--- src/rtl/tmss_pkg.sv ---
// Shared types and constants for the TMSS unlock master: state encoding,
// the fixed unlock addresses/data, and the per-op write descriptor.
package tmss_pkg;

  typedef enum logic [2:0] {
    IDLE,
    ADDR,
    ASSERT,
    RELEASE,
    DONE,
    ABORT
  } tmss_state_e;

  localparam logic [22:0] TMSS_VA_SEGA_HI = 23'h50A000;
  localparam logic [22:0] TMSS_VA_SEGA_LO = 23'h50A001;
  localparam logic [22:0] TMSS_VA_LOCK    = 23'h50A080;

  localparam logic [15:0] TMSS_VD_SEGA_HI = 16'h5345;
  localparam logic [15:0] TMSS_VD_SEGA_LO = 16'h4741;

  localparam logic [1:0] OP_LAST = 2'd2;

  typedef struct packed {
    logic [22:0] va;
    logic [15:0] vd;
    logic        uds_n;
  } tmss_op_t;

  // The lock write is a byte write to the low lane only.
  function automatic tmss_op_t tmss_op_decode(input logic [1:0] op, input logic cart);
    tmss_op_t c;
    c.va    = TMSS_VA_SEGA_HI;
    c.vd    = TMSS_VD_SEGA_HI;
    c.uds_n = 1'b0;
    case (op)
      2'd1: begin
        c.va = TMSS_VA_SEGA_LO;
        c.vd = TMSS_VD_SEGA_LO;
      end
      2'd2: begin
        c.va    = TMSS_VA_LOCK;
        c.vd    = {15'd0, cart};
        c.uds_n = 1'b1;
      end
      default: ;
    endcase
    return c;
  endfunction

endpackage

--- src/rtl/tmss_bus_wr.sv ---
// One 68k-style write cycle: address/data setup, strobes until DTACK low,
// release until DTACK high, with a per-phase timeout.
module tmss_bus_wr
  import tmss_pkg::*;
#(
  parameter int SETUP_CYC = 2,
  parameter int TIMEOUT   = 255
) (
  input  logic        MCLK,
  input  logic        RESn,
  input  logic        go,
  input  tmss_op_t    op_cfg,
  input  logic        DTACK,
  output logic        AS,
  output logic        UDS,
  output logic        LDS,
  output logic        RW,
  output logic [22:0] VA,
  output logic [15:0] VD_o,
  output logic        VD_oe,
  output logic        wr_ok,
  output logic        wr_tmo
);

  // state   | meaning
  // IDLE    | bus released, waiting for go
  // ADDR    | VA/VD driven, strobes high, counting setup cycles
  // ASSERT  | AS and op strobes low, waiting for DTACK low
  // RELEASE | strobes high, waiting for DTACK high

  localparam int              CNT_W      = $clog2(TIMEOUT + 1);
  localparam logic [CNT_W-1:0] TMO_LAST  = CNT_W'(TIMEOUT - 1);
  localparam logic [CNT_W-1:0] TMO_MAX   = CNT_W'(TIMEOUT);
  localparam logic [3:0]       SETUP_LAST = 4'(SETUP_CYC - 1);

  tmss_state_e      state, state_next;
  logic [3:0]       setup_cnt;
  logic [CNT_W-1:0] tmo_cnt;
  logic             uds_n_q;
  logic             load;
  logic             on_bus_next;
  logic             tmo_hit;

  assign tmo_hit = (tmo_cnt == TMO_LAST);
  // DTACK is checked before the timeout, so an ack on the last cycle still counts.
  assign wr_ok   = (state == RELEASE) && DTACK;
  assign wr_tmo  = tmo_hit && (((state == ASSERT) && DTACK) || ((state == RELEASE) && !DTACK));

  always_comb begin
    state_next = state;
    load       = 1'b0;
    unique case (state)
      IDLE: begin
        if (go) begin
          state_next = ADDR;
          load       = 1'b1;
        end
      end
      ADDR: begin
        if (setup_cnt == 4'd0) state_next = ASSERT;
      end
      ASSERT: begin
        if (!DTACK)       state_next = RELEASE;
        else if (tmo_hit) state_next = IDLE;
      end
      RELEASE: begin
        if (DTACK) begin
          if (go) begin
            state_next = ADDR;
            load       = 1'b1;
          end else begin
            state_next = IDLE;
          end
        end else if (tmo_hit) begin
          state_next = IDLE;
        end
      end
      default: state_next = IDLE;
    endcase
    on_bus_next = (state_next == ADDR) || (state_next == ASSERT) || (state_next == RELEASE);
  end

  always_ff @(posedge MCLK or negedge RESn) begin
    if (!RESn) begin
      state     <= IDLE;
      setup_cnt <= 4'd0;
      tmo_cnt   <= '0;
      uds_n_q   <= 1'b1;
      AS        <= 1'b1;
      UDS       <= 1'b1;
      LDS       <= 1'b1;
      RW        <= 1'b1;
      VA        <= '0;
      VD_o      <= '0;
      VD_oe     <= 1'b0;
    end else begin
      state <= state_next;
      if (load) begin
        VA        <= op_cfg.va;
        VD_o      <= op_cfg.vd;
        uds_n_q   <= op_cfg.uds_n;
        setup_cnt <= SETUP_LAST;
      end else if ((state == ADDR) && (setup_cnt != 4'd0)) begin
        setup_cnt <= setup_cnt - 4'd1;
      end
      if (state_next != state) begin
        tmo_cnt <= '0;
      end else if (((state == ASSERT) || (state == RELEASE)) && (tmo_cnt != TMO_MAX)) begin
        tmo_cnt <= tmo_cnt + CNT_W'(1);
      end
      AS    <= (state_next != ASSERT);
      LDS   <= (state_next != ASSERT);
      UDS   <= (state_next != ASSERT) || uds_n_q;
      RW    <= !on_bus_next;
      VD_oe <= on_bus_next;
    end
  end

endmodule

--- src/rtl/tmss_unlock_master.sv ---
// TMSS unlock sequencer: writes the SEGA signature and then the lock bit
// through tmss_bus_wr, reporting done or a sticky timeout error.
module tmss_unlock_master
  import tmss_pkg::*;
#(
  parameter int SETUP_CYC = 2,
  parameter int TIMEOUT   = 255
) (
  input  logic        MCLK,
  input  logic        RESn,
  input  logic        start,
  input  logic        cart_sel,
  input  logic        DTACK,
  output logic        AS,
  output logic        UDS,
  output logic        LDS,
  output logic        RW,
  output logic [22:0] VA,
  output logic [15:0] VD_o,
  output logic        VD_oe,
  output logic        busy,
  output logic        done,
  output logic        error
);

  // state | meaning
  // IDLE  | waiting for start
  // ADDR  | a write of op0..op2 is in flight in tmss_bus_wr
  // DONE  | all three writes acknowledged, done pulse
  // ABORT | a write timed out, error raised

  tmss_state_e state, state_next;
  logic [1:0]  op, op_next;
  logic        cart_q;
  logic        accept, last_op, go;
  logic        wr_ok, wr_tmo;
  tmss_op_t    op_cfg;

  assign accept  = (state == IDLE) && start;
  assign last_op = (op == OP_LAST);
  // Next op is handed to the bus engine in the same edge the previous one releases.
  assign go      = accept || (wr_ok && !last_op);
  assign op_next = accept ? 2'd0 : ((wr_ok && !last_op) ? op + 2'd1 : op);
  assign op_cfg  = tmss_op_decode(op_next, accept ? cart_sel : cart_q);

  tmss_bus_wr #(
    .SETUP_CYC (SETUP_CYC),
    .TIMEOUT   (TIMEOUT)
  ) u_bus_wr (
    .MCLK   (MCLK),
    .RESn   (RESn),
    .go     (go),
    .op_cfg (op_cfg),
    .DTACK  (DTACK),
    .AS     (AS),
    .UDS    (UDS),
    .LDS    (LDS),
    .RW     (RW),
    .VA     (VA),
    .VD_o   (VD_o),
    .VD_oe  (VD_oe),
    .wr_ok  (wr_ok),
    .wr_tmo (wr_tmo)
  );

  always_comb begin
    state_next = state;
    unique case (state)
      IDLE: begin
        if (accept) state_next = ADDR;
      end
      ADDR: begin
        if (wr_tmo)                state_next = ABORT;
        else if (wr_ok && last_op) state_next = DONE;
      end
      DONE:    state_next = IDLE;
      ABORT:   state_next = IDLE;
      default: state_next = IDLE;
    endcase
  end

  always_ff @(posedge MCLK or negedge RESn) begin
    if (!RESn) begin
      state  <= IDLE;
      op     <= 2'd0;
      cart_q <= 1'b0;
      busy   <= 1'b0;
      done   <= 1'b0;
      error  <= 1'b0;
    end else begin
      state <= state_next;
      op    <= op_next;
      if (accept) cart_q <= cart_sel;
      busy <= (state_next != IDLE);
      done <= (state_next == DONE);
      if (accept)                    error <= 1'b0;
      else if (state_next == ABORT)  error <= 1'b1;
    end
  end

endmodule

--- config.mk ---
export PLATFORM = ihp-sg13g2
export DESIGN_NAME = tmss_unlock_master
export DESIGN_NICKNAME = d
export VERILOG_FILES = /design/src/rtl/tmss_pkg.sv /design/src/rtl/tmss_bus_wr.sv /design/src/rtl/tmss_unlock_master.sv
export SDC_FILE = /design/constraint.sdc
export NUM_CORES = 1
export LEC_CHECK = 0
export ABC_AREA = 0
export BUFFER_PORTS_ARGS = -buffer_cell sg13g2_buf_1
export CAP_MARGIN = 10
export CELL_PAD_IN_SITES_DETAIL_PLACEMENT = 1
export CELL_PAD_IN_SITES_GLOBAL_PLACEMENT = 2
export CORE_MARGIN = 30
export CORE_UTILIZATION = 34
export CTS_BUF_LIST = sg13g2_buf_2 sg13g2_buf_4 sg13g2_buf_8
export DETAILED_ROUTE_END_ITERATION = 16
export GPL_ROUTABILITY_DRIVEN = 0
export GPL_TIMING_DRIVEN = 0
export PLACE_DENSITY_LB_ADDON = 0.12
export SYNTH_ARGS = -nofsm -noshare
export SYNTH_HDL_FRONTEND = slang
export SYNTH_SLANG_ARGS = --single-unit
--- constraint.sdc ---
create_clock -name MCLK -period 1.5 [get_ports MCLK]
set_clock_uncertainty 0.2 [all_clocks]
set_input_delay 0.225 -clock MCLK [delete_from_list [all_inputs] [get_ports MCLK]]
set_output_delay 0.225 -clock MCLK [all_outputs]
set_load 0.02 [all_outputs]
Word-level counts from Yosys, hierarchy flattened

Index checks and enable logic that the tools add are counted.

Output and inout bits: 47
Register bits after elaboration: 68

Multiplexer cells: 25
Reductions and logical operators: 26
Equality and inequality tests: 16
$add $sub $neg: 3

Operators with widths:

| cell                                                                  | count |
|---|---|
| 24-bit one-hot mux with 2 select lines                                | 1 |
| 3-bit two-way mux                                                     | 8 |
| 8-bit two-way mux                                                     | 2 |
| 3-bit by 2-bit equality test with 1-bit output, second input constant | 4 |
| 3-bit one-hot mux with 4 select lines                                 | 1 |
| 3-bit by 1-bit equality test with 1-bit output, second input constant | 3 |
| 1-bit logical AND                                                     | 9 |
| 8-bit by 1-bit adder with 8-bit output, second input constant         | 1 |
| 8-bit equality test, second input constant                            | 1 |
| 4-bit two-way mux                                                     | 2 |
| 8-bit != test, second input constant                                  | 1 |
| 1-bit two-way mux                                                     | 7 |
| 3-bit equality test, second input constant                            | 2 |
| 3-bit logical NOT                                                     | 2 |
| 1-bit logical OR                                                      | 6 |
| 3-bit one-hot mux with 2 select lines                                 | 1 |
| 2-bit nonzero test                                                    | 3 |
| 2-bit equality test, second input constant                            | 2 |
| 4-bit logical NOT                                                     | 1 |
| 2-bit two-way mux                                                     | 2 |
| 4-bit nonzero test                                                    | 1 |
| 4-bit by 1-bit subtractor with 4-bit output, second input constant    | 1 |
| 1-bit logical NOT                                                     | 3 |
| 3-bit by 2-bit != test with 1-bit output, second input constant       | 1 |
| other kinds (5)                                                       | 5 |

Logic depth before layout (Yosys ltp)

Gate-level depths: netlist of run 1.

Depth after elaboration: 11
Depth in mapped cells: 7

Hierarchy

A second synthesis of run 1 with hierarchy kept.

Cell total of the unflattened synthesis: 250
Area, all modules: 5546.5 µm²

Modules (own cells, without submodules):

| module             | sequential area each (µm²) | area an instance (µm²) | instances | cells each |
|---|---|---|---|---|
| tmss_bus_wr        | 2841.4                     | 4722.8                 | 1         | 202 |
| tmss_unlock_master | 391.9                      | 823.7                  | 1         | 48 |

Worst setup path before layout of run 1

OpenSTA, ideal clock, no wires.

Path type: reg2reg
Start point: reg u_bus_wr.tmo_cnt[4]
End point: reg u_bus_wr.tmo_cnt[0]
Slack: 211 ps
Cell stages (with the launch flop): 6
Library setup time: 123 ps
Data arrival time: 966 ps
Buffers on the path: 1
Clock period less this slack: 1289 ps
Data required time: 1177 ps
Cell sequence: dfrbpq_1 > nand4_1 > or4_1 > a22oi_1 > buf_8 > nor4_2

Longest elaborated chain between the ends: 6
Elaborated cells on any way between the ends: 10
Those cells by class: eq/ne: 3; mux: 5; reduce/logical: 2

Ends and longest elaborated chain:

| item                                                    | RTL line                             | RTL |
|---|---|---|
| from (decl)                                             | tmss_bus_wr.sv:38                    | `logic [CNT_W-1:0] tmo_cnt;` |
| from (signal assigned)                                  | tmss_bus_wr.sv:109                   | `tmo_cnt <= tmo_cnt + CNT_W'(1);` |
| 8-bit equality test                                     | tmss_bus_wr.sv:44                    | `assign tmo_hit = (tmo_cnt == TMO_LAST);` |
| 3-bit two-way mux                                       | tmss_bus_wr.sv:64, tmss_bus_wr.sv:74 |  |
| 3-bit two-way mux, on equally long branches             | tmss_bus_wr.sv:67, tmss_bus_wr.sv:63 |  |
| 3-bit one-hot mux with 4 select lines                   | tmss_bus_wr.sv:52                    | `unique case (state)` |
| 3-bit != test                                           | tmss_bus_wr.sv:106                   | `if (state_next != state) begin` |
| 8-bit two-way mux or 2-bit nonzero test (tied branches) | -                                    |  |

Several ways; a longest one is shown, not always the timed one.
A chain may end at the register's enable or synchronous reset.

Worst setup path in the final report of run 1

Start point: reg u_bus_wr.state[1]
End point: reg u_bus_wr.RW

Longest elaborated chain between the ends: 11
Elaborated cells on any way between the ends: 20
Those cells by class: eq/ne: 6; mux: 7; reduce/logical: 7

Ends and longest elaborated chain:

| item                                                                                                             | RTL line                             | RTL |
|---|---|---|
| from (decl)                                                                                                      | tmss_bus_wr.sv:36                    | `tmss_state_e state, state_next;` |
| from (signal assigned)                                                                                           | tmss_bus_wr.sv:97                    | `state <= state_next;` |
| 3-bit by 2-bit equality test with 1-bit output                                                                   | tmss_bus_wr.sv:46, tmss_bus_wr.sv:52 |  |
| 1-bit logical AND                                                                                                | tmss_bus_wr.sv:46                    | `assign wr_ok = (state == RELEASE) && DTACK;` |
| 1-bit logical AND                                                                                                | tmss_unlock_master.sv:42             | `assign go = accept \|\| (wr_ok && !last_op);` |
| 1-bit logical OR                                                                                                 | tmss_unlock_master.sv:42             |  |
| 1-bit two-way mux                                                                                                | tmss_bus_wr.sv:68                    | `if (go) begin` |
| 3-bit two-way mux                                                                                                | tmss_bus_wr.sv:67                    | `if (DTACK) begin` |
| 3-bit one-hot mux with 4 select lines *                                                                          | tmss_bus_wr.sv:52                    |  |
| 3-bit by 1-bit equality test with 1-bit output or 3-bit by 2-bit equality test with 1-bit output (tied branches) | tmss_bus_wr.sv:80                    | `on_bus_next = (state_next == ADDR) \|\| (state_next == ASSERT) \|\| (state_next == RELEASE);` |
| 1-bit logical OR                                                                                                 | tmss_bus_wr.sv:80                    |  |
| 1-bit logical OR *                                                                                               | tmss_bus_wr.sv:80                    |  |
| via u_bus_wr.on_bus_next                                                                                         | tmss_bus_wr.sv:41                    | `logic on_bus_next;` |
| 1-bit logical NOT *                                                                                              | tmss_bus_wr.sv:114                   | `RW <= !on_bus_next;` |
| to (signal assigned)                                                                                             | tmss_bus_wr.sv:114                   |  |
| to (decl)                                                                                                        | tmss_bus_wr.sv:17                    | `output logic RW,` |

The timed path passes the listed nets; every way through them passes the cells marked *.

==> results of run 1 <==
[timing repair]
action                                  4_1_cts  5_1_grt
endpoints found under the setup margin       11       18
setup buffers                                 0        1
hold buffers                                  1        0
gates cloned                                  0        0
hold endpoints to repair                      1        0
gates resized for setup                       3        3
pin swaps                                     0        1
[flip-flops by register name, summed over array words and instances (netlist names), 2 cells and up]
signal and flops:
op 2, state 2, u_bus_wr.VA 3, u_bus_wr.VD_o 3
u_bus_wr.tmo_cnt 8, u_bus_wr.state 2, u_bus_wr.setup_cnt 4
[cells in the mapped netlist, drive strengths merged]
cell type	count	area (um2)
nand2	6	43.5
nor4	7	131
a21o	2	25.4
dfrbpq	33	1620
nand3b	1	12.7
a21oi	13	118
a22oi	2	21.7
mux2	4	72.6
nand2b	6	54.4
xor2	2	29.0
nand3	6	54.4
nor3	11	129
and3	2	25.4
o21ai	12	109
nand4	4	43.5
nor2b	4	36.3
and4	3	43.5
nor2	12	87.1
or3	1	12.7
or2	3	27.2
buf	41	345
or4	1	14.5
and2	4	36.3
inv	15	83.5
tielo	1	7.26
a221oi	1	14.5
[area by class of cell]
| class | count | area (um2) |
|---|---|---|
| fill | 667 | 5290 |
| timing repair buffer | 37 | 285 |
| multi-input combinational | 107 | 1150 |
| inverter | 15 | 83.5 |
| clock buffer | 9 | 131 |
| tie | 25 | 181 |
| buffer | 41 | 347 |
| sequential | 33 | 1620 |
| clock inverter | 7 | 38.1 |
[where the power goes]
part | total (mW) | internal [mW] | switching, mW
logic | 0.896 | 0.362 | 0.534
registers | 1.64 | 1.53 | 0.112
clock network | 0.461 | 0.234 | 0.227
[worst max-delay path by stage]
stage                         from                    end
6_report         u_bus_wr.state[1]            u_bus_wr.RW
4_1_cts          u_bus_wr.state[1]         u_bus_wr.VA[7]
5_1_grt          u_bus_wr.state[0]         u_bus_wr.VA[7]
2_1_floorplan  u_bus_wr.tmo_cnt[4]    u_bus_wr.tmo_cnt[0]
3_5_place_dp     u_bus_wr.state[0]         u_bus_wr.VA[7]
3_3_place_gp                  RESn  u_bus_wr.setup_cnt[1]
[worst max-delay path, stage by stage (launching register included)]
cell,delay [ns]
sg13g2_dfrbpq_1,0.17
sg13g2_buf_4,0.07
sg13g2_buf_2,0.11
sg13g2_inv_2,0.09
sg13g2_and4_1,0.19
sg13g2_buf_4,0.12
sg13g2_buf_2,0.16
sg13g2_a221oi_1,0.08
sg13g2_o21ai_1,0.08
[kinds of logic (layout without fill, tap and decap cells)]
kind of cell           count (synthesis)  in the layout  share of synthesized area [%]
AO/OA/AOI/OAI                         30             30                           9.03
XOR/XNOR                               2              2                          0.909
buffers and inverters                 56            109                           13.4
flip-flops                            33             33                           50.6
multiplexers                           4              4                           2.27
other                                  1             25                          0.227
AND/OR/NAND/NOR                       71             71                           23.5
[cell usage in the layout (no fill, tap or decap), types with 4 or more instances in the layout]
cell and n:
sg13g2_a21oi_1 12, sg13g2_and2_1 4, sg13g2_buf_1 66, sg13g2_buf_2 6
sg13g2_buf_4 13, sg13g2_dfrbpq_1 33, sg13g2_inv_1 21, sg13g2_mux2_1 4
sg13g2_nand2_1 6, sg13g2_nand2b_1 6, sg13g2_nand3_1 6, sg13g2_nand4_1 4
sg13g2_nor2_1 12, sg13g2_nor2b_1 4, sg13g2_nor3_1 7, sg13g2_nor3_2 4
sg13g2_nor4_2 5, sg13g2_o21ai_1 12, sg13g2_tielo 25
[per-layer routing]
metal | wire length [um] | global-route usage, % | vias to the layer above
Metal5 | 0 | 0 | -
Metal4 | 20 | 0 | 0
Metal3 | 3060 | 6.16 | 6
Metal2 | 3680 | 9.79 | 613
Metal1 | - | - | 787
[per-stage QoR]
stage / setup slack [ns] / hold WS (ns) / area, um2
6_report: 0.0881 / 0.0489 / 3830
2_1_floorplan: 0.211 / 0.0413 / 3370
3_3_place_gp: -0.00106 / 0.0532 / 3560
3_5_place_dp: -0.0799 / 0.0507 / 3620
5_1_grt: 0.00240 / 0.0766 / 3830
4_1_cts: 0.0110 / 0.0410 / 3810
==> flow_results.org, run 1 <==
** Outcome
- The run finished with clean final reports.

** Floorplan
- Tap cell instance count :: 0
- Effective utilization at floorplan :: 35.0%
- Floorplan die area :: 24600 um2
- Die height :: 157 um
- Placement Rows :: 25
- I/O pin count :: 52
- Core Region :: 9120 um2
- The die is 157 um wide.

** Min path
- Along the worst hold path, the cell count comes to 3.
- For hold timing, the worst endpoint is busy.
- The startpoint identified for the worst hold timing path is start.
- The worst hold path belongs to the class in -> reg.

** STA
- Crit share post-route :: 94.1%
- Setup TNS :: 0 ns
- The final hold violation count was 0.
- Max-fanout violation count :: 0
- The number of max-slew violations in the final report came to 0.
- Final Setup Violations :: 0
- Post-layout min period :: 1.41 ns
- Setup repair after global routing left no endpoint under its margin.
- Measured against its own limit, the worst slew margin works out to 90.3%.
- For the pin with the worst max-slew slack, the measured transition is 0.244 ns.
- Peak Freq :: 0.708 GHz

** Layout
- Util after Layout :: 42.0%
- After the last flow step, the layout net total stands at 274.
- Compared with the post-synthesis result, the final layout area differs by 19.9%.
- Diodes inserted :: 0
- For this run, the number of standard cells in the final layout without fillers is 274.
- The post-route netlist has 11.3% of its cells at a drive strength greater than 1.

** Critical path
- The worst register-to-register path ends at u_bus_wr.RW.
- By startpoint and endpoint, the worst setup path is classified as reg -> reg.
- Beginning of the worst register-to-register path :: u_bus_wr.state[1]
- Crit path max fanout :: 8
- STA puts the critical path data arrival time at 1.30 ns.
- Reg2Reg Setup Slack :: 0.09 ns
- Critical path capture point type :: register
- Setup crit start kind :: register
- Measured in cells, the most critical reg-to-reg path has a length of 8.
- Required time worst endpoint :: 1.38 ns

** Synthesis
- A synthesized cell averages 16.2 um2.
- Synthesis inferred 33 register bits.
- For this run, the register share of the synthesized area comes to 50.6%.
- Mapped Area :: 3190 um2
- Synthesis produced a netlist whose cell count is 197.
- Number of distinct library cells after synthesis :: 32
- Synth warnings :: 1

** Drt
- For this block, the via count after detailed routing is 1406.
- Before antenna repair, the detailed router went through 4 iterations.
- Residual DRC :: 0
- After the first detailed-routing iteration, the DRC count stood at 74.
- After detailed routing, the total wire length is 6760 um.
- Dividing the detail-routed wire length by the instance count gives 24.7 um.
- Dividing the detail-routed via count by the number of cells gives 5.13.
- Post-DRT Antenna Nets :: 0

** Global route
- Pin count of the biggest net entering global routing :: 9
- Initial antenna violation count :: 0
- Vias in the first global route :: 1517
- Across every metal layer, demand over resource in global routing totals 3.89%.
- Total grt overflow :: 0
- Wire length of the first global-routing pass :: 10300 um

** Clocking
- CTS tree :: done
- The H-tree was split into 3 levels.
- Clock Root Buffer :: sg13g2_buf_4
- Clock transition at the register clock pins on the worst setup and hold paths after CTS :: 0.04 ns
- Clock net sink count :: 33
- The clock reaches the later pin of the worst-skew pair after 0.23 ns.
- Counting along the longest clock path gives a buffer depth of 2.
- Number of buffers added by the clock tree synthesis step :: 9

** Place
- Dpl hpwl :: 5530 um
- Buffers placed on the I/O ports in this run total 26.
- Including well taps, the total number of placed cells is 256.

** Power
- Overall power of the completed layout :: 3.00 mW
- LEAKAGE :: 321 nW
- Pwr per Cell Area :: 783 nW/um2
- IR analysis of the VDD net gives a maximum drop of 0.00581 V.

** Job
- Number of max-cap violations :: 0
Note: power is estimated with default switching activity, not from simulation.
==> run 2, diff against run 1 <==
==> constraint.sdc (replaced) <==
create_clock -name MCLK -period 1.5 [get_ports MCLK]
set_clock_uncertainty 0.2 [all_clocks]
set_input_delay 0.15 -clock MCLK [delete_from_list [all_inputs] [get_ports MCLK]]
set_output_delay 0.15 -clock MCLK [all_outputs]
set_load 0.02 [all_outputs]
==> run 2 against run 1 <==
First-iteration DRC count shrank 12%. Setup slack worse by 0.0012 ns. Critical endpoint unchanged. Die area unchanged. Global-route usage unchanged. Largest cell class unchanged. Critical path depth unchanged. Combinational power about the same.
==> flow_results.org, run 2 (synthesis gave the netlist of run 1 again) <==
** Outcome
- The flow ran to the end, and the final reports show no timing, DRC or antenna violations.

** Power
- Sequential Power Share :: 54.7%
- Int Power :: 2.13 mW
- IR analysis of the VDD net gives a maximum drop of 0.00581 V.
- Part of the power in combinational logic :: 30.0%
- The clock network burns 15.3% of the power.
- Net switching is 29.1% of the power.
- The analysis attributes to net switching a power of 0.872 mW.
- In this run the static leakage power is 320 nW.
- Pwr per Cell Area :: 780 nW/um2

** Clocking
- The tree is rooted in a sg13g2_buf_4.
- The clock drives 33 sinks.
- Number of H-tree branching levels :: 3
- CTS tree :: done
- Buffers inserted during clock tree synthesis total 9.
- Clock Tree Buf Depth :: 2
- The later pin in the worst-skew pair is clocked with a latency of 0.23 ns.
- Clock transition at the register clock pins on the worst setup and hold paths after CTS :: 0.04 ns

** Layout
- Largest registers :: u_bus_wr.tmo_cnt: 8 flops, u_bus_wr.setup_cnt: 4 flops
- Most frequent cells in the layout :: 66 x sg13g2_buf_1, 33 x sg13g2_dfrbpq_1, 25 x sg13g2_tielo
- The post-route netlist has 11.3% of its cells at a drive strength greater than 1.
- Final standard cell count with taps included and fillers excluded :: 275
- Diodes inserted :: 0
- The register with the most flip-flops in the final layout is u_bus_wr.tmo_cnt.
- Synth-to-Final Area Change :: 20.4%
- Nets :: 275
- The register with the most flip-flops in the layout has 8 of them.
- Fill cells in the final layout number 667.
- The library cell used most frequently in the layout, excluding fill and tap cells, is sg13g2_buf_1.
- Post-Layout Inst Area :: 3840 um2

** Floorplan
- For this floorplan the total number of well-tap instances is 0.
- From left edge to right edge, the die measures 157 um.
- The floorplan step set the die height to 157 um.
- Effective utilization at floorplan :: 35.0%
- The floorplan step defined a core boundary enclosing 9120 um2.
- The floorplan has 25 rows.
- I/O pin count :: 52
- The die covers 24600 um2.

** STA
- The max-fanout violation count came to 0.
- Tightest slew margin relative to the limit :: 90.3%
- Based on the critical path, the design can be clocked at up to 0.708 GHz.
- Post-layout min period :: 1.41 ns
- The number of max-slew violations in the final report came to 0.
- For the pin with the worst max-slew slack, the measured transition is 0.244 ns.
- Crit share post-route :: 94.2%
- Setup TNS :: 0 ns
- Final Setup Violations :: 0
- The final hold violation count was 0.
- RSZ-0062 raised after global routing :: false

** Global route
- The number of antenna violations at the first check in global routing was 0.
- Wire length of the first global-routing pass :: 10300 um
- The via count of the first global-routing pass came to 1517.
- Total grt overflow :: 0
- Overall routing resource usage :: 3.89%
- Pin count of the biggest net entering global routing :: 9

** Place
- After detailed placement, the total cell area comes to 3620 um2.
- # placed instances :: 256
- Port buffer count :: 26
- Dpl hpwl :: 5530 um

** Critical path
- Worst-case reg-to-reg path depth :: 8
- Arrival @ worst endpoint :: 1.30 ns
- Beginning of the worst register-to-register path :: u_bus_wr.state[1]
- STA classifies the critical path endpoint as a register.
- End of the worst register-to-register path :: u_bus_wr.RW
- The critical path is of the reg -> reg type.
- For flop-to-flop paths, the worst setup slack is 0.09 ns.
- Crit path max fanout :: 8
- STA puts the critical path data required time at 1.38 ns.
- STA classifies the critical path startpoint as a register.

** Job
- Max-cap violations in this run came to 0.

** Min path
- Worst Hold Depth :: 1
- Class of the tightest hold or removal check :: reg -> reg
- The path with the worst hold slack has its endpoint at busy.
- Launch instance of the worst min-delay path :: state[2]

** Drt
- Summed over all nets, wire length on Metal4 after detailed routing comes to 20 um.
- Metal2 wire length :: 3680 um
- DRC marker count from the first detailed-route iteration :: 65
- Avg WL per Cell :: 24.6 um
- Using the TritonRoute via totals, the vias-per-cell ratio works out to 5.12.
- The first detailed-routing pass took 4 iterations.
- For this run, design rule violations remaining after detail routing come to 0.
- Post-DRT Antenna Nets :: 0
- DR WL Metal3 :: 3060 um
- DR vias :: 1408
- Summed over all layers, the routed wires come to 6760 um.
-- run 2: worst max path at each step --
stage	endpoint	slack [ns]	cells after the start	start
final	u_bus_wr.RW	0.09	8	u_bus_wr.state[1]
after global routing	u_bus_wr.VA[7]	0.002	9	u_bus_wr.state[0]
after floorplan	u_bus_wr.tmo_cnt[0]	0.21	5	u_bus_wr.tmo_cnt[4]
after global placement	u_bus_wr.setup_cnt[1]	0.07	1	RESn
after CTS	u_bus_wr.VA[7]	0.01	8	u_bus_wr.state[1]
after detailed placement	u_bus_wr.VA[7]	-0.08	9	u_bus_wr.state[0]
-- run 2: power by group through the flow --
stage | Clock (mW) | Sequential (mW) | Combinational [mW]
floorplan | 0 | 1.68 | 0.596
global placement | 0 | 1.65 | 0.878
detailed placement | 0 | 1.66 | 0.907
CTS | 0.478 | 1.64 | 0.917
global route | 0.515 | 1.66 | 1.00
finish | 0.459 | 1.64 | 0.898
-- run 2: final cells by class --
type | count | area (um2) | share of cell area (%)
Buffer | 41 | 347 | 9.01
Clock buffer | 9 | 131 | 3.40
Clock inverter | 7 | 38.1 | 0.991
Inverter | 15 | 83.5 | 2.17
Multi-Input combinational cell | 107 | 1150 | 29.8
Sequential cell | 33 | 1620 | 42.0
Tie cell | 25 | 181 | 4.72
Timing Repair Buffer | 38 | 301 | 7.83
-- run 2: stage by stage --
step | total power, mW | hold WS [ns] | util (%) | setup slack [ns]
3_3_place_gp | 2.53 | 0.0532 | 39.0 | 0.0735
2_1_floorplan | 2.27 | 0.0413 | - | 0.211
4_1_cts | 3.04 | 0.0595 | 42.0 | 0.0110
5_1_grt | 3.18 | 0.0848 | 42.2 | 0.00240
6_report | 3.00 | 0.0636 | 42.2 | 0.0869
3_5_place_dp | 2.56 | 0.0507 | 39.7 | -0.0799
-- run 2: critical path, stage by stage, from the launching register on --
cell	delay, ns
sg13g2_dfrbpq_1	0.17
sg13g2_buf_4	0.07
sg13g2_buf_2	0.11
sg13g2_inv_2	0.09
sg13g2_and4_1	0.19
sg13g2_buf_4	0.12
sg13g2_buf_2	0.16
sg13g2_a221oi_1	0.08
sg13g2_o21ai_1	0.08
-- run 2: timing repair --
item                                    in CTS  in global routing
pin swaps                                    0                  1
endpoints found under the setup margin      11                 18
setup buffers                                0                  1
gates cloned                                 0                  0
resized for setup                            3                  3
endpoints found under the hold margin        2                  0
hold buffers                                 2                  0
-- run 2: routing by layer --
metal   vias up  share of wire, %  GRT usage, %
Metal5        -                 0             0
Metal3        6                45          6.16
Metal2      613                54          9.79
Metal4        0              0.30             0
Metal1      789                 -             -
==> run 3, diff against run 2 <==
SETUP_SLACK_MARGIN = 0.5   (was unset)
==> run 3 against run 2 <==
Design area is 17% higher. Global-route usage is 0.41 points higher. Via count up 12%. Largest power group unchanged. Critical path type unchanged. Largest cell class unchanged.
==> flow_results.org, run 3 (synthesis gave the netlist of run 1 again) <==
** Outcome
- Run status :: finished, final reports clean

** Critical path
- The critical path contains buffers and inverters numbering 6 combined.
- Beginning of the worst register-to-register path :: u_bus_wr.state[1]
- Crit path max fanout :: 4
- Cell with the largest stage delay on the worst path :: sg13g2_dfrbpq_2
- For the worst flop-to-flop path, the logic depth is 9.
- Reg2Reg Setup Slack :: 0.20 ns
- The worst register-to-register path ends at op[1].
- The worst setup path is launched from a register.
- Worst setup path class :: reg -> reg
- STA puts the critical path data required time at 1.40 ns.
- On the worst path, the slowest cell contributes a delay of 0.20 ns.
- Crit path top cell by count :: sg13g2_buf_1
- The cell family contributing the most delay on the critical path is buffers and inverters.
- STA classifies the critical path endpoint as a register.
- Arrival @ worst endpoint :: 1.20 ns
- In this run the worst setup path begins at u_bus_wr.state[1].
- Cell-by-cell trace of the critical path :: buf_8, buf_16, nand4_1, buf_1, buf_1, buf_1, buf_2, xor2_1, nor2_1

** Clocking
- Number of H-tree branching levels :: 3
- TritonCTS created 9 clock buffers.
- Clock-pin slew was measured on the worst setup and hold paths at 0.04 ns.
- Clock net sink count :: 33
- The clock passes through at most 2 buffers.
- CTS tree :: done
- The later pin in the worst-skew pair is clocked with a latency of 0.23 ns.
- CTS placed an instance of sg13g2_buf_4 at the clock tree root.

** Layout
- Footprint of the multi-input gates :: 1230 um2
- Largest registers :: u_bus_wr.tmo_cnt: 8 flops, u_bus_wr.setup_cnt: 4 flops
- The sequential cells in the finished layout cover a total of 1630 um2.
- Final standard cell count with taps included and fillers excluded :: 305
- Of the cells placed in the final design, the portion with a size suffix greater than 1 is 27.2%.
- Diodes inserted :: 0
- Most frequent cells in the layout :: 73 x sg13g2_buf_1, 25 x sg13g2_tielo, 23 x sg13g2_dfrbpq_1
- The finished cells cover 4500 um2.
- Nets :: 305
- Most common cell after layout, fill and taps aside :: sg13g2_buf_1
- Fill cell instance count of the final layout :: 633
- The register with the most flip-flops in the final layout is u_bus_wr.tmo_cnt.
- Synth-to-Final Area Change :: 40.9%
- The register with the most flip-flops in the layout has 8 of them.

** Place
- In this run, placement finished with an instance count of 256.
- Minimum setup slack after placement :: -0.0700 ns
- Input and output buffers added on the ports amount to 26.
- Post-DP Area :: 3670 um2
- After legalization and detailed placement, the total HPWL measured 5360 um.

** Power
- LEAKAGE :: 289 nW
- Power spread over the standard cell area amounts to 767 nW/um2.
- Peak supply drop :: 0.0124 V
- After layout, the design draws a total of 3.45 mW.

** Global route
- Pin count of the biggest net entering global routing :: 9
- The number of antenna violations at the first check in global routing was 0.
- Overall routing resource usage :: 4.30%
- Wire length of the first global-routing pass :: 11400 um
- The via count of the first global-routing pass was 1702.
- Global routing finished with a remaining overflow of 0.

** Floorplan
- The die is 157 um wide.
- The floorplan has 25 rows.
- 52 I/O pins were placed.
- The core region is 9120 um2.
- Floorplan die area :: 24600 um2
- For this configuration, the core starts out at a cell density of 35.0%.
- Die height :: 157 um
- Tap insertion was completed with 0 tapcells.

** Drt
- Wirelength, routed :: 7890 um
- Signal routing reaches up to Metal4.
- After detailed routing, the Metal4 layer carries 42 um of wire.
- Post-DRT Antenna Nets :: 0
- DRC marker count from the first detailed-route iteration :: 56
- DR WL Metal3 :: 3760 um
- Summing over every cut layer, the via total after detailed routing is 1572.
- Metal2 wire length :: 4090 um
- Detailed-routing iteration count for the pre-antenna-repair pass :: 4
- Vias per std cell :: 5.15
- After detailed routing, the number of remaining DRC violations is 0.
- Avg WL per Cell :: 25.9 um

** STA
- Setup violations remaining at the end of the flow were counted as 0.
- For the pin with the worst max-slew slack, the measured transition is 0.220 ns.
- The max-fanout violation count is 0.
- RSZ-0062 raised after global routing :: true
- Timing would allow up to 0.770 GHz.
- Number of endpoints with negative hold slack in the final report :: 0
- Post-layout min period :: 1.30 ns
- Setup slack closes at 0.201 ns.
- In the finished design, the share of the clock period the worst path needs comes to 86.6%.
- Headroom to the max-slew limit came out at 91.2%.
- Fin. max-slew vios :: 0

** Min path
- In this run the most critical hold path is launched from start.
- Class of the tightest hold or removal check :: in -> reg
- The path with the worst hold slack has its endpoint at u_bus_wr.VA[0].
- Counting instances, the worst hold path has a depth of 4.

** Job
- Number of max-cap violations :: 0
## run 3: changes by cell type in the layout (fill, tap and decap cells not counted), moves of 7 or more
cell	change
sg13g2_dfrbpq_2	+10
sg13g2_buf_1	+7
sg13g2_dfrbpq_1	-10
sg13g2_buf_2	+12
sg13g2_buf_8	+9
## run 3: power breakdown
group	switching, mW	internal, mW	total, mW
clock network	0.224	0.233	0.458
registers	0.133	1.54	1.68
logic	0.663	0.657	1.32
total	1.02	2.43	3.45
## run 3: metal layers
layer	track usage, %	vias to the layer above
Metal1	-	851
Metal4	0.0559	0
Metal3	7.37	10
Metal5	0	-
Metal2	10.0	711
## run 3: timing repair
action / CTS / global route
hold buffers: 2 / 0
resized for setup: 46 / 24
setup buffers: 28 / 3
pin swaps: 16 / 17
endpoints found under the hold margin: 2 / 0
endpoints found under the setup margin: 49 / 41
## run 3: worst max path at each step
stage,to,depth (start not counted)
2_1_floorplan,u_bus_wr.tmo_cnt[0],5
3_3_place_gp,u_bus_wr.VD_o[0],1
3_5_place_dp,u_bus_wr.VD_oe,8
4_1_cts,u_bus_wr.tmo_cnt[0],5
5_1_grt,op[1],9
6_report,op[1],9
## run 3: layout make-up
cell class,count,area share [%]
multi-input combinational,107,27.3
inverter,15,2.54
buffer,41,8.83
clock buffer,9,2.90
timing repair buffer,68,17.2
clock inverter,7,0.847
tie,25,4.03
sequential,33,36.3
## run 3: tightest hold or removal path, stage by stage
cell            delay [ns]
sg13g2_buf_1          0.12
sg13g2_a21oi_1        0.09
sg13g2_o21ai_1        0.04
sg13g2_o21ai_1        0.05
## run 3: stage by stage
stage	TNS (ns)	hold slack, ns	utilization, %
floorplan	0	0.0470	-
global placement	0	0.0665	39.6
detailed placement	-0.203	0.0650	40.3
CTS	0	0.0536	47.8
global route	0	0.0805	49.4
finish	0	0.0614	49.4
